This run uses the ASAP7 PDK with modified .lib files. The gates' delay, capacitance and power values were changed, so the results differ from those of the original ASAP7. The other PDK files (.lef, .gds, wire RC) are unchanged.

## config.mk

```make
export PLATFORM = asap7
export DESIGN_NAME = load_store_unit
export DESIGN_NICKNAME = d
export VERILOG_FILES = /design/src/rtl/lsu_pkg.sv /design/src/rtl/lsu_byte_lane.sv /design/src/rtl/load_store_unit.sv
export SDC_FILE = /design/constraint.sdc
export NUM_CORES = 1
export LEC_CHECK = 0
export ABC_AREA = 1
export BUFFER_PORTS_ARGS = -buffer_cell BUFx2_ASAP7_75t_R
export CORE_ASPECT_RATIO = 1.4
export CORE_MARGIN = 1.2
export CORE_UTILIZATION = 40
export CORNER = TC
export CTS_CLUSTER_SIZE = 28
export DETAILED_ROUTE_END_ITERATION = 12
export PLACE_DENSITY = 0.69
export SLEW_MARGIN = 20
export SYNTH_ARGS = -nofsm -noshare
export SYNTH_HDL_FRONTEND = slang
export SYNTH_SLANG_ARGS = --single-unit
export TC_NLDM_LIB_FILES = /design/modified/asap7sc7p5t_AO_RVT_TT_nldm_211120.lib /design/modified/asap7sc7p5t_INVBUF_RVT_TT_nldm_220122.lib /design/modified/asap7sc7p5t_OA_RVT_TT_nldm_211120.lib /design/modified/asap7sc7p5t_SIMPLE_RVT_TT_nldm_211120.lib /design/modified/asap7sc7p5t_SEQ_RVT_TT_nldm_220123.lib
```

## constraint.sdc

```tcl
# times in ps, capacitances in fF
create_clock -name clk -period 459 [get_ports clk]
set_input_delay 22.95 -clock clk [delete_from_list [all_inputs] [get_ports clk]]
set_output_delay 22.95 -clock clk [all_outputs]
set_load 0.5 [all_outputs]
```

## src/rtl/lsu_pkg.sv

```systemverilog
// rtl/lsu_pkg.sv - op/state encodings and request classification helpers for the load/store unit
package lsu_pkg;

    typedef enum logic [2:0] {
        OP_LB  = 3'd0,
        OP_LH  = 3'd1,
        OP_LW  = 3'd2,
        OP_SW  = 3'd3,
        OP_LBU = 3'd4,
        OP_LHU = 3'd5,
        OP_SB  = 3'd6,
        OP_SH  = 3'd7
    } lsu_op_e;

    typedef enum logic [1:0] {
        ST_IDLE,
        ST_ACCESS,
        ST_MERGE_WR,
        ST_RESP
    } lsu_state_e;

    function automatic logic is_store(input lsu_op_e op);
        return (op == OP_SB) || (op == OP_SH) || (op == OP_SW);
    endfunction

    function automatic logic is_unsigned(input lsu_op_e op);
        return (op == OP_LBU) || (op == OP_LHU);
    endfunction

    function automatic logic is_misaligned(input lsu_op_e op, input logic [1:0] lo);
        case (op)
            OP_LH, OP_LHU, OP_SH: return lo[0];
            OP_LW, OP_SW:         return lo != 2'b00;
            default:              return 1'b0;
        endcase
    endfunction

endpackage

```

## src/rtl/lsu_byte_lane.sv

```systemverilog
// rtl/lsu_byte_lane.sv - little-endian lane extract/extend for loads and lane merge for sub-word stores
module lsu_byte_lane
    import lsu_pkg::*;
(
    input  lsu_op_e     op,
    input  logic [1:0]  lane,
    input  logic [31:0] word,
    input  logic [15:0] wdata,
    output logic [31:0] load_data,
    output logic [31:0] merged
);

    logic [7:0]  b;
    logic [15:0] h;

    always_comb begin
        b         = word[{lane, 3'b000} +: 8];
        h         = word[{lane[1], 4'b0000} +: 16];
        load_data = word;
        merged    = word;
        case (op)
            OP_LB, OP_LBU: load_data = is_unsigned(op) ? {24'h0, b} : {{24{b[7]}}, b};
            OP_LH, OP_LHU: load_data = is_unsigned(op) ? {16'h0, h} : {{16{h[15]}}, h};
            OP_SB:         merged[{lane, 3'b000} +: 8]     = wdata[7:0];
            OP_SH:         merged[{lane[1], 4'b0000} +: 16] = wdata;
            default:       ;
        endcase
    end

endmodule

```

## src/rtl/load_store_unit.sv

```systemverilog
// rtl/load_store_unit.sv - word-memory load/store initiator with RMW sub-word stores; LSU_MISALIGN_CHECK_EN enables misalignment errors
module load_store_unit
    import lsu_pkg::*;
(
    input  logic        clk,
    input  logic        rst_n,
    input  logic        req_valid,
    output logic        req_ready,
    input  logic [2:0]  req_op,
    input  logic [31:0] req_addr,
    input  logic [31:0] req_wdata,
    output logic        resp_valid,
    output logic [31:0] resp_rdata,
    output logic        resp_err,
    output logic [31:0] mem_addr,
    output logic [31:0] mem_wd,
    output logic        mem_we,
    input  logic [31:0] mem_dout
);

    lsu_state_e  state_q, state_d;
    lsu_op_e     op_q;
    logic [31:0] addr_q, wdata_q, rdata_q, merged_q;
    logic        err_q;
    logic        accept;
    logic        misaligned;
    logic [31:0] lane_load, lane_merged;

    assign accept     = req_valid && req_ready;
    assign req_ready  = (state_q == ST_IDLE);
    assign resp_valid = (state_q == ST_RESP);
    assign resp_rdata = rdata_q;
    assign resp_err   = err_q;
    assign mem_addr   = {addr_q[31:2], 2'b00};

`ifdef LSU_MISALIGN_CHECK_EN
    assign misaligned = is_misaligned(op_q, addr_q[1:0]);
`else
    assign misaligned = 1'b0;
`endif

    lsu_byte_lane u_lane (
        .op        (op_q),
        .lane      (addr_q[1:0]),
        .word      (mem_dout),
        .wdata     (wdata_q[15:0]),
        .load_data (lane_load),
        .merged    (lane_merged)
    );

    always_ff @(posedge clk or negedge rst_n) begin
        if (!rst_n) state_q <= ST_IDLE;
        else        state_q <= state_d;
    end

    // mem_we/mem_wd come only from registered state so memory never sees req_* combinationally
    always_comb begin
        state_d = state_q;
        mem_we  = 1'b0;
        mem_wd  = 32'h0;
        case (state_q)
            ST_IDLE: if (accept) state_d = ST_ACCESS;
            ST_ACCESS: begin
                if (misaligned) begin
                    state_d = ST_RESP;
                end else if (op_q == OP_SB || op_q == OP_SH) begin
                    state_d = ST_MERGE_WR;
                end else begin
                    if (op_q == OP_SW) begin
                        mem_we = 1'b1;
                        mem_wd = wdata_q;
                    end
                    state_d = ST_RESP;
                end
            end
            ST_MERGE_WR: begin
                mem_we  = 1'b1;
                mem_wd  = merged_q;
                state_d = ST_RESP;
            end
            ST_RESP: state_d = ST_IDLE;
            default: state_d = ST_IDLE;
        endcase
    end

    always_ff @(posedge clk or negedge rst_n) begin
        if (!rst_n) begin
            op_q     <= OP_LB;
            addr_q   <= 32'h0;
            wdata_q  <= 32'h0;
            rdata_q  <= 32'h0;
            merged_q <= 32'h0;
            err_q    <= 1'b0;
        end else if (accept) begin
            op_q    <= lsu_op_e'(req_op);
            addr_q  <= req_addr;
            wdata_q <= req_wdata;
            rdata_q <= 32'h0;
            err_q   <= 1'b0;
        end else if (state_q == ST_ACCESS) begin
            if (misaligned)             err_q    <= 1'b1;
            else if (!is_store(op_q))   rdata_q  <= lane_load;
            else                        merged_q <= lane_merged;
        end
    end

endmodule

```

## asap7_excerpts/config.mk

```make
# From asap7/config.mk (excerpt)
# A value set with ?= is a default, which the design's own settings replace.
export DONT_USE_CELLS          = *x1p*_ASAP7* *xp*_ASAP7*
export DONT_USE_CELLS          += SDF* ICG*
export IO_PLACER_H             ?= M4
export IO_PLACER_V             ?= M5
export MIN_ROUTING_LAYER       ?= M2
export MIN_CLK_ROUTING_LAYER   ?= M4
export MAX_ROUTING_LAYER       ?= M7
```

## asap7_excerpts/tech.lef

```lef
# From asap7/lef/asap7_tech_1x_201209.lef (excerpt)
LAYER M1
  TYPE ROUTING ;
  DIRECTION VERTICAL ;
  PITCH 0.036 ;
  WIDTH 0.018 ;
END M1
LAYER M2
  TYPE ROUTING ;
  DIRECTION HORIZONTAL ;
  WIDTH 0.018 ;
  PITCH 0.045 0.036 ;
END M2
LAYER M3
  TYPE ROUTING ;
  DIRECTION VERTICAL ;
  PITCH 0.036 ;
  WIDTH 0.018 ;
END M3
LAYER M4
  TYPE ROUTING ;
  DIRECTION HORIZONTAL ;
  PITCH 0.048 ;
  WIDTH 0.024 ;
END M4
LAYER M5
  TYPE ROUTING ;
  DIRECTION VERTICAL ;
  PITCH 0.048 ;
  WIDTH 0.024 ;
END M5
LAYER M6
  TYPE ROUTING ;
  DIRECTION HORIZONTAL ;
  PITCH 0.064 ;
  WIDTH 0.032 ;
END M6
LAYER M7
  TYPE ROUTING ;
  DIRECTION VERTICAL ;
  PITCH 0.064 ;
  WIDTH 0.032 ;
  TYPE ROUTING ;
  DIRECTION VERTICAL ;
END M7
# From asap7/lef/asap7sc7p5t_28_R_1x_220121a.lef (excerpt)
SITE asap7sc7p5t
  CLASS CORE ;
  SIZE 0.054 BY 0.270 ;
END asap7sc7p5t
```

## asap7_excerpts/setRC.tcl

```tcl
# From asap7/setRC.tcl (excerpt)
# Resistance in kohm and capacitance in fF, per um of wire. Final timing uses extracted values instead.
set_layer_rc -layer M2 -resistance 4.62311E-02 -capacitance 1.84542E-01
set_layer_rc -layer M3 -resistance 3.63251E-02 -capacitance 1.53955E-01
set_layer_rc -layer M4 -resistance 2.03083E-02 -capacitance 1.89434E-01
set_layer_rc -layer M5 -resistance 1.93005E-02 -capacitance 1.71593E-01
set_layer_rc -layer M6 -resistance 1.18619E-02 -capacitance 1.76146E-01
set_layer_rc -layer M7 -resistance 1.25311E-02 -capacitance 1.47030E-01
set_wire_rc -signal -resistance 3.23151E-02 -capacitance 1.73323E-01
set_wire_rc -clock -resistance 5.13971E-02 -capacitance 1.44549E-01
```

## asap7_excerpts/modified/cells.lib

```liberty
/* modified .lib (not the original values) */
/* Excerpt of the modified library that the flow read. Cells: for some kinds of gate, the type with
   the most total area after synthesis. Some cells of the worst setup path after layout are
   included. Some of that path's arcs have their delay table, with only the index points near the
   path's slews and loads. Where several tables fit an arc's edges, the slowest sets its delay;
   tables that set no delay on this path are left out. Further tables are examples, with their first
   few index points only. All files have the units and conditions of the first. Everything else is
   left out. */
/* /design/modified/asap7sc7p5t_AO_RVT_TT_nldm_211120.lib (modified) */
library (asap7sc7p5t_AO_RVT_TT_nldm_211120) {
  delay_model : table_lookup;
  capacitive_load_unit (1,ff);
  leakage_power_unit : "1pW";
  time_unit : "1ps";
  voltage_unit : "1V";
  nom_voltage : 0.7;
  lu_table_template (delay_template_7x7_x1) {
    variable_1 : input_net_transition;
    variable_2 : total_output_net_capacitance;
  }
  power_lut_template (power_template_7x7_x1) {
    variable_1 : input_transition_time;
    variable_2 : total_output_net_capacitance;
  }
  cell (AO21x1_ASAP7_75t_R) {
    area : 0.08748;
    leakage_power () {
      value : 48.5332;
    }
    pin (Y) {
      direction : output;
      function : "(A1 * A2) + (B)";
      max_capacitance : 46.08;
      timing () {
        related_pin : "A1";
        timing_sense : positive_unate;
        timing_type : combinational;
        cell_rise (delay_template_7x7_x1) {
          index_1 ("5, 10");
          index_2 ("0.72, 1.44, 2.88");
          values ( \
            "21.0356, 25.1644, 32.6668", \
            "22.4334, 26.5601, 34.0556" \
          );
        }
      }
      internal_power () {
        related_pin : "B";
        when : "(!A1 * !A2)";
        rise_power (power_template_7x7_x1) {
          index_1 ("5, 10, 20");
          index_2 ("0.72, 1.44");
          values ( \
            "0.0646861, 0.0672806", \
            "0.0620237, 0.0644717", \
            "0.059415, 0.0614782" \
          );
        }
      }
    }
    pin (A1) {
      direction : input;
      capacitance : 0.489302;
    }
    pin (A2) {
      direction : input;
      capacitance : 0.501618;
    }
    pin (B) {
      direction : input;
      capacitance : 0.502249;
    }
  }
}
/* /design/modified/asap7sc7p5t_INVBUF_RVT_TT_nldm_220122.lib (modified) */
library (asap7sc7p5t_INVBUF_RVT_TT_nldm_211120) {
  lu_table_template (delay_template_7x7_x1) {
    variable_1 : input_net_transition;
    variable_2 : total_output_net_capacitance;
  }
  cell (BUFx2_ASAP7_75t_R) {
    area : 0.0729;
    leakage_power () {
      value : 64.1202;
    }
    pin (Y) {
      direction : output;
      function : "A";
      max_capacitance : 92.16;
    }
    pin (A) {
      direction : input;
      capacitance : 0.614421;
    }
  }
  cell (BUFx3_ASAP7_75t_R) {
    area : 0.08748;
    pin (Y) {
      direction : output;
      function : "A";
      max_capacitance : 92.16;
      timing () {
        related_pin : "A";
        timing_sense : positive_unate;
        timing_type : combinational;
        cell_rise (delay_template_7x7_x1) {
          index_1 ("10, 20, 40, 80, 160");
          index_2 ("1.44, 2.88");
          values ( \
            "18.4766, 21.0633", \
            "22.0312, 24.5922", \
            "27.6773, 30.3145", \
            "35.298, 38.0787", \
            "45.3005, 48.4087" \
          );
        }
      }
    }
    pin (A) {
      direction : input;
      capacitance : 0.724028;
    }
  }
  cell (INVx1_ASAP7_75t_R) {
    area : 0.04374;
    leakage_power () {
      value : 36.3227;
    }
    pin (Y) {
      direction : output;
      function : "!A";
      max_capacitance : 46.08;
      timing () {
        related_pin : "A";
        timing_sense : negative_unate;
        timing_type : combinational;
        cell_rise (delay_template_7x7_x1) {
          index_1 ("5, 10, 20");
          index_2 ("0.72, 1.44, 2.88");
          values ( \
            "9.73908, 13.8762, 21.9615", \
            "12.2661, 16.3784, 24.4112", \
            "16.3464, 21.5287, 29.8421" \
          );
        }
      }
    }
    pin (A) {
      direction : input;
      capacitance : 0.588932;
    }
  }
}
/* /design/modified/asap7sc7p5t_OA_RVT_TT_nldm_211120.lib (modified) */
library (asap7sc7p5t_OA_RVT_TT_nldm_211120) {
  lu_table_template (delay_template_7x7_x1) {
    variable_1 : input_net_transition;
    variable_2 : total_output_net_capacitance;
  }
  power_lut_template (power_template_7x7_x1) {
    variable_1 : input_transition_time;
    variable_2 : total_output_net_capacitance;
  }
  cell (OA21x2_ASAP7_75t_R) {
    area : 0.10206;
    pin (Y) {
      direction : output;
      function : "(A1 * B) + (A2 * B)";
      max_capacitance : 92.16;
      timing () {
        related_pin : "B";
        timing_sense : positive_unate;
        timing_type : combinational;
        when : "(A1 * !A2)";
        cell_rise (delay_template_7x7_x1) {
          index_1 ("40, 80");
          index_2 ("1.44, 2.88");
          values ( \
            "28.7093, 32.3497", \
            "34.6848, 38.4243" \
          );
        }
      }
    }
    pin (A1) {
      direction : input;
      capacitance : 0.4382;
    }
    pin (A2) {
      direction : input;
      capacitance : 0.462064;
    }
    pin (B) {
      direction : input;
      capacitance : 0.452397;
    }
  }
  cell (OAI21x1_ASAP7_75t_R) {
    area : 0.11664;
    leakage_power () {
      value : 67.2408;
    }
    pin (Y) {
      direction : output;
      function : "(!A1 * !A2) + (!B)";
      max_capacitance : 46.08;
      internal_power () {
        related_pin : "B";
        when : "(!A1 * A2)";
        rise_power (power_template_7x7_x1) {
          index_1 ("5, 10, 20");
          index_2 ("0.72, 1.44");
          values ( \
            "0.289014, 0.292118", \
            "0.280595, 0.286217", \
            "0.276937, 0.27858" \
          );
        }
      }
    }
    pin (A1) {
      direction : input;
      capacitance : 0.878796;
    }
    pin (A2) {
      direction : input;
      capacitance : 0.752473;
    }
    pin (B) {
      direction : input;
      capacitance : 0.988045;
    }
  }
}
/* /design/modified/asap7sc7p5t_SIMPLE_RVT_TT_nldm_211120.lib (modified) */
library (asap7sc7p5t_SIMPLE_RVT_TT_nldm_211120) {
  lu_table_template (delay_template_7x7_x1) {
    variable_1 : input_net_transition;
    variable_2 : total_output_net_capacitance;
  }
  cell (AND2x2_ASAP7_75t_R) {
    area : 0.08748;
    pin (Y) {
      direction : output;
      function : "(A * B)";
      max_capacitance : 92.16;
      timing () {
        related_pin : "B";
        timing_sense : positive_unate;
        timing_type : combinational;
        cell_rise (delay_template_7x7_x1) {
          index_1 ("5, 10, 20");
          index_2 ("1.44, 2.88, 5.76, 11.52");
          values ( \
            "26.5607, 31.5096, 40.1309, 56.2084", \
            "28.8275, 33.7669, 42.3575, 58.4771", \
            "33.0034, 37.9064, 46.5225, 62.6226" \
          );
        }
      }
    }
    pin (A) {
      direction : input;
      capacitance : 0.454326;
    }
    pin (B) {
      direction : input;
      capacitance : 0.494743;
    }
  }
  cell (AND3x1_ASAP7_75t_R) {
    area : 0.08748;
    leakage_power () {
      value : 68.5168;
    }
    pin (Y) {
      direction : output;
      function : "(A * B * C)";
      max_capacitance : 46.08;
    }
    pin (A) {
      direction : input;
      capacitance : 0.55437;
    }
    pin (B) {
      direction : input;
      capacitance : 0.519834;
    }
    pin (C) {
      direction : input;
      capacitance : 0.519153;
    }
  }
  cell (NAND2x1_ASAP7_75t_R) {
    area : 0.08748;
    leakage_power () {
      value : 66.6019;
    }
    pin (Y) {
      direction : output;
      function : "(!A) + (!B)";
      max_capacitance : 46.08;
    }
    pin (A) {
      direction : input;
      capacitance : 1.03969;
    }
    pin (B) {
      direction : input;
      capacitance : 1.03985;
    }
  }
  cell (NAND2x2_ASAP7_75t_R) {
    area : 0.1458;
    pin (Y) {
      direction : output;
      function : "(!A) + (!B)";
      max_capacitance : 92.16;
      timing () {
        related_pin : "A";
        timing_sense : negative_unate;
        timing_type : combinational;
        cell_rise (delay_template_7x7_x1) {
          index_1 ("80, 160, 320");
          index_2 ("1.44, 2.88");
          values ( \
            "51.7364, 62.0795", \
            "71.9979, 85.7934", \
            "101.901, 120.202" \
          );
        }
      }
    }
    pin (A) {
      direction : input;
      capacitance : 2.01815;
    }
    pin (B) {
      direction : input;
      capacitance : 2.1415;
    }
  }
  cell (NOR2x1_ASAP7_75t_R) {
    area : 0.08748;
    leakage_power () {
      value : 35.287;
    }
    pin (Y) {
      direction : output;
      function : "(!A * !B)";
      max_capacitance : 46.08;
      timing () {
        related_pin : "A";
        timing_sense : negative_unate;
        timing_type : combinational;
        cell_rise (delay_template_7x7_x1) {
          index_1 ("5, 10");
          index_2 ("0.72, 1.44, 2.88");
          values ( \
            "13.8642, 18.0554, 26.312", \
            "16.1104, 20.3346, 28.6341" \
          );
        }
      }
    }
    pin (A) {
      direction : input;
      capacitance : 1.15156;
    }
    pin (B) {
      direction : input;
      capacitance : 1.16976;
    }
  }
  cell (OR2x2_ASAP7_75t_R) {
    area : 0.08748;
    leakage_power () {
      value : 112.639;
    }
    pin (Y) {
      direction : output;
      function : "(A) + (B)";
      max_capacitance : 92.16;
      timing () {
        related_pin : "A";
        timing_sense : positive_unate;
        timing_type : combinational;
        cell_rise (delay_template_7x7_x1) {
          index_1 ("5, 10");
          index_2 ("1.44, 2.88");
          values ( \
            "22.8019, 26.9597", \
            "24.9761, 29.1535" \
          );
        }
      }
    }
    pin (A) {
      direction : input;
      capacitance : 0.57259;
    }
    pin (B) {
      direction : input;
      capacitance : 0.588463;
    }
  }
  cell (TIEHIx1_ASAP7_75t_R) {
    area : 0.04374;
    leakage_power () {
      value : 0.657625;
    }
    pin (H) {
      direction : output;
      function : "1";
    }
  }
}
/* /design/modified/asap7sc7p5t_SEQ_RVT_TT_nldm_220123.lib (modified) */
library (asap7sc7p5t_SEQ_RVT_TT_nldm_220123) {
  lu_table_template (delay_template_7x7) {
    variable_1 : input_net_transition;
    variable_2 : total_output_net_capacitance;
  }
  power_lut_template (passive_power_template_7x1) {
    variable_1 : input_transition_time;
  }
  cell (DFFASRHQNx1_ASAP7_75t_R) {
    area : 0.37908;
    leakage_power () {
      value : 210.645;
    }
    pin (QN) {
      direction : output;
      function : "IQN";
      max_capacitance : 46.08;
      timing () {
        related_pin : "CLK";
        timing_sense : non_unate;
        timing_type : rising_edge;
        cell_rise (delay_template_7x7) {
          index_1 ("10, 20");
          index_2 ("1.44, 2.88");
          values ( \
            "100.096, 114.776", \
            "105.897, 120.562" \
          );
        }
      }
    }
    pin (CLK) {
      direction : input;
      capacitance : 0.467528;
      internal_power () {
        when : "(!D * !RESETN * !SETN * !QN)";
        rise_power (passive_power_template_7x1) {
          index_1 ("5, 10");
          values ( \
            "0.18958, 0.187517" \
          );
        }
      }
    }
    pin (D) {
      direction : input;
      capacitance : 0.567296;
    }
    pin (RESETN) {
      direction : input;
      capacitance : 0.747188;
    }
    pin (SETN) {
      direction : input;
      capacitance : 1.09024;
    }
    ff (IQN,IQNN) {
      clear : "!SETN";
      clocked_on : "CLK";
      next_state : "!D";
      preset : "!RESETN";
    }
  }
}
```

The following results are with the modified .lib, not the original.
The excerpt's cells in the synthesized netlist
- instances and area (cell type ; count ; total area (µm²)):
    DFFASRHQNx1 ; 133 ; 50.418
    OAI21x1 ; 136 ; 15.863
    AO21x1 ; 92 ; 8.048
    NAND2x1 ; 80 ; 6.998
    INVx1 ; 153 ; 6.692
    BUFx2 ; 90 ; 6.561
    AND3x1 ; 67 ; 5.861
    OA21x2 ; 42 ; 4.287
    NOR2x1 ; 46 ; 4.024
    OR2x2 ; 11 ; 0.962
    AND2x2 ; 6 ; 0.525
    BUFx3 ; 6 ; 0.525
    NAND2x2 ; 2 ; 0.292
    TIEHIx1 ; 1 ; 0.044
    other types (8) ; 88 ; 11.591
    total ; 953 ; 122.691

Worst setup path after layout, arc by arc
With extracted wires. A load is pins plus wire; the timer also models wire resistance, so a delay can differ from the table's value at that load.
- path type: register to register
- clock arrival at the launching flip-flop: 98.3 ps
- arc by arc (cell type ; pins ; edge in and out ; input wire delay (ps) ; input transition (ps) ; fanout ; load capacitance (fF) ; arc delay (ps) ; output arrival (ps)):
    DFFASRHQNx1 ; CLK to QN ; rise to rise ; 0.0 ; 16.8 ; 2 ; 2.21 ; 111.8 ; 210.1
    BUFx3 ; A to Y ; rise to rise ; 0.2 ; 58.0 ; 1 ; 1.05 ; 30.4 ; 240.6
    BUFx3 ; A to Y ; rise to rise ; 0.1 ; 10.2 ; 3 ; 2.45 ; 20.3 ; 261.0
    AND2x2 ; B to Y ; rise to rise ; 0.2 ; 12.6 ; 2 ; 3.22 ; 35.7 ; 296.9
    NAND2x2 ; B to Y ; rise to fall ; 0.4 ; 27.0 ; 2 ; 3.67 ; 28.5 ; 325.9
    BUFx12 ; A to Y ; fall to fall ; 0.3 ; 34.5 ; 85 ; 68.24 ; 43.6 ; 369.8
    NAND2x2 ; A to Y ; fall to rise ; 53.5 ; 173.3 ; 1 ; 0.91 ; 69.2 ; 492.5
    OA21x2 ; B to Y ; rise to rise ; 0.1 ; 68.1 ; 1 ; 0.65 ; 30.9 ; 523.5
    BUFx2 ; A to Y ; rise to rise ; 0.0 ; 13.7 ; 1 ; 0.74 ; 20.0 ; 543.6
- arrival: 543.6 ps
- data required time: 527.2 ps
- slack: -16.5 ps

The following results are with the modified .lib, not the original.
==> reports/results.txt <==
combinational family with the most area after synthesis: compound AO/OA/AOI/OAI gates
average footprint of a synthesized cell: 0.1287 um^2
most used standard cells in the synthesized netlist: 153 x INVx1, 136 x OAI21x1, 133 x DFFASRHQNx1
detailed-routing iteration count for the pre-antenna-repair pass: 4
violated checks: setup timing
clock transition at the register clock pins on the worst setup and hold paths after CTS: 17 ps
Synth warnings: 1
CP required: 527 ps
headroom to the max-slew limit: 40.92%
arithmetic-cell share of the synthesized area counting full adders, half adders and majority gates: 0%
post-detailed-placement half-perimeter wirelength: 2.501 mm
via count of the first global-routing pass: 10102
final-report hold violation count: 0
CP peak stage delay: 112 ps
count of buffers inserted at the top-level ports: 198
number of fill cells in the layout: 1593
aggregate global routing overflow: 0
die area: 397.7 um^2
clock insertion delay at the later pin of the skew report: 100 ps
startpoint type of the worst setup path: register
largest fanout of any net on the critical path: 85
startpoint-to-endpoint class of the critical path: register to register
number of buffers created by CTS: 17
nets: 1659
dominant cell type by area after synthesis: DFFASRHQNx1
worst r2r path cells: 8
class of the most critical hold timing path: input port to async pin
Max Clock Freq: 2103 MHz
routed len/inst: 2.085 um
area added between synthesis and finish: 41.27%
netlist area before placement: 122.7 um^2
share of post-route cells with drive strength above 1: 41.34%
via-per-instance ratio: 6.468
H-tree levels: 4
Top Ports: 202
register-to-register path setup slack: -16 ps
startpoint of the worst-slack reg-to-reg timing path: state_q[1]
transition at the pin with the smallest max-transition slack: 189.1 ps
last weighted congestion value of the routability-driven placer: 0.5821
most repeated cell in the gate-level netlist after synthesis: INVx1
Die Ht: 23.12 um
total inserted antenna cells: 0
data arrival time of the critical path: 544 ps
RSZ-0062 raised after global routing: true
post-synthesis sequential area ratio: 41.09%
total number of placement rows: 76
smallest hold slack: 5.431 ps
Cell Pwr Density: 11320 mW/mm^2
TritonCTS sink count: 133
clock tree buffer depth: 2
vias after detailed routing: 11138
count of different cell masters after synthesis: 22
post-route antenna net violation count: 0
Core Footprint: 302.5 um^2
async set-or-reset flop fraction in the synthesized netlist: 100.0%
Setup Slack @ Placement: 33.26 ps
remaining routing DRC violations: 0
wire length of the first global-routing pass: 5.468 mm
Clock Skews: 6.863 ps
Worst IR Drop VDD: 5.316 mV
ranking of synthesized cells by area: DFFASRHQNx1 41%, OAI21x1 13%, OAI22x1 7.4%, AO21x1 6.6%, NAND2x1 5.7%
floorplan die width: 17.20 um
number of synthesized register bits: 133
series of cell instances along the critical path: BUFx3 > BUFx3 > AND2x2 > NAND2x2 > BUFx12 > NAND2x2 > OA21x2 > BUFx2
leakage power summed over all cells: 71.75 nW
Crit. End Element: register
final setup violation count: 15
fraction of post-synthesis cell area in the top cell type by area: 41.09%
Max Transition Viols Final: 0
simple-gate portion of the synthesized area: 15.94%
largest delay contributor family on the critical path: simple AND/OR/NAND/NOR gates
capturing point of the worst reg2reg path: wdata_q[23]
dominant register cell in the synthesized netlist: DFFASRHQNx1
iteration-0 DRC count of the detailed router: 161
largest net degree at the start of global routing: 86
status: finished, violations left
final period utilization: 103.6%
clock tree from TritonCTS: built
effective utilization at floorplan: 40.56%
master cell of the clock root buffer: BUFx4
compound-gate portion of the synthesized area: 31.47%
area share of xor/xnor cells in the synthesized design: 0%
post-synthesis instance total: 953
final WL: 3.591 mm
crit path buf inv count: 4
setup slack of the critical path after layout: -16.48 ps
Total Routing Usage GR: 10.91%
slowest cell on the critical path: DFFASRHQNx1
MaxCap Viol Count: 0
Period minus WS final: 475.5 ps
[placed cells by master (no fill, tap or decap), types with 2 or more instances in the layout]
cell | Yosys | final
TIEHIx1 | 1 | 133
BUFx10 | 0 | 22
BUFx3 | 6 | 54
BUFx8 | 0 | 2
INVx4 | 0 | 2
NAND2x1 | 80 | 76
OAI22x1 | 62 | 62
DFFASRHQNx1 | 133 | 133
OA21x2 | 42 | 42
NOR2x1 | 46 | 44
AOI22x1 | 3 | 3
NOR2x2 | 0 | 2
OR2x2 | 11 | 11
BUFx5 | 0 | 2
INVx3 | 1 | 4
AOI21x1 | 8 | 8
OR3x1 | 9 | 9
BUFx2 | 90 | 478
AO21x1 | 92 | 92
BUFx6f | 0 | 7
INVx1 | 153 | 155
INVx2 | 3 | 5
NAND2x2 | 2 | 6
TIELOx1 | 1 | 3
AND3x1 | 67 | 67
AND2x2 | 6 | 6
OAI21x1 | 136 | 136
BUFx4 | 0 | 2
[tightest hold or removal path: stages]
cell	delay, ps
BUFx2	14
BUFx2	17
BUFx2	17
BUFx4	23
BUFx2	25
BUFx10	42
[per-layer routing]
metal | global-route usage [%] | vias to the layer above | share of wire [%] | wire length [um]
M1 | - | 4173 | - | -
M2 | 22.72 | 6062 | 33 | 1190
M3 | 23.09 | 787 | 52 | 1865
M4 | 3.998 | 116 | 11 | 397
M5 | 3.313 | 0 | 3.8 | 138
M6 | 0 | 0 | 0 | 0
M7 | 0 | - | 0 | 0
[worst max path at each step]
| stage | slack (ps) | endpoint | from | cells past startpoint |
|---|---|---|---|---|
| floorplan | 10 | merged_q[7] | op_q[0] | 6 |
| global placement | 39 | resp_rdata[25] | state_q[1] | 7 |
| detailed placement | 33 | resp_rdata[27] | state_q[1] | 7 |
| CTS | -3 | mem_we | state_q[1] | 7 |
| global route | -15 | mem_wd[12] | state_q[1] | 8 |
| finish | -16 | wdata_q[23] | state_q[1] | 8 |
[power breakdown]
part / total [mW] / switching (mW) / leakage, nW / internal, mW
clock: 0.318 / 0.146 / 3.49 / 0.173
sequential: 0.517 / 0.117 / 16.7 / 0.400
combinational: 1.13 / 0.660 / 51.6 / 0.466
total: 1.96 / 0.923 / 71.7 / 1.04
[stage by stage]
stage	instances	area, um^2	TNS, ps	util (%)	total power [mW]
2_1_floorplan	1087	128.6	0	-	1.284
3_3_place_gp	1376	144.0	0	47.59	1.497
3_5_place_dp	1376	144.0	0	47.59	1.508
4_1_cts	1696	170.5	-3.930	56.35	1.927
5_1_grt	1722	173.3	-315.3	57.30	2.043
6_report	1722	173.3	-101.0	57.30	1.961
[kinds of logic (layout without fill, tap and decap cells)]
| group | count (synthesis) | count (layout) |
|---|---|---|
| AO/OA/AOI/OAI | 343 | 343 |
| buffers and inverters | 253 | 736 |
| flip-flops | 133 | 133 |
| other | 2 | 136 |
| AND/OR/NAND/NOR | 222 | 222 |
[state kept, by name, indices dropped and copies added (netlist names)]
signal,cells
addr_q,32
merged_q,32
op_q,3
resp_rdata,32
state_q,2
wdata_q,32
[what timing repair did]
action,in CTS,in global routing
hold buffers,283,17
endpoints found under the setup margin,33,52
cloned,0,2
pin swaps,0,2
setup buffers,5,7
endpoints found under the hold margin,189,17
[area by class of cell]
cell class	instances	area (um^2)	area share, %
timing repair buffer	547	42.01	24.23
tap	152	4.432	2.557
clock buffer	22	4.359	2.515
inverter	157	6.998	4.038
tie	136	5.949	3.432
multi-input combinational	565	58.52	33.77
clock inverter	10	0.6415	0.3701
sequential	133	50.42	29.09
Power figures use the tool's default switching activity.
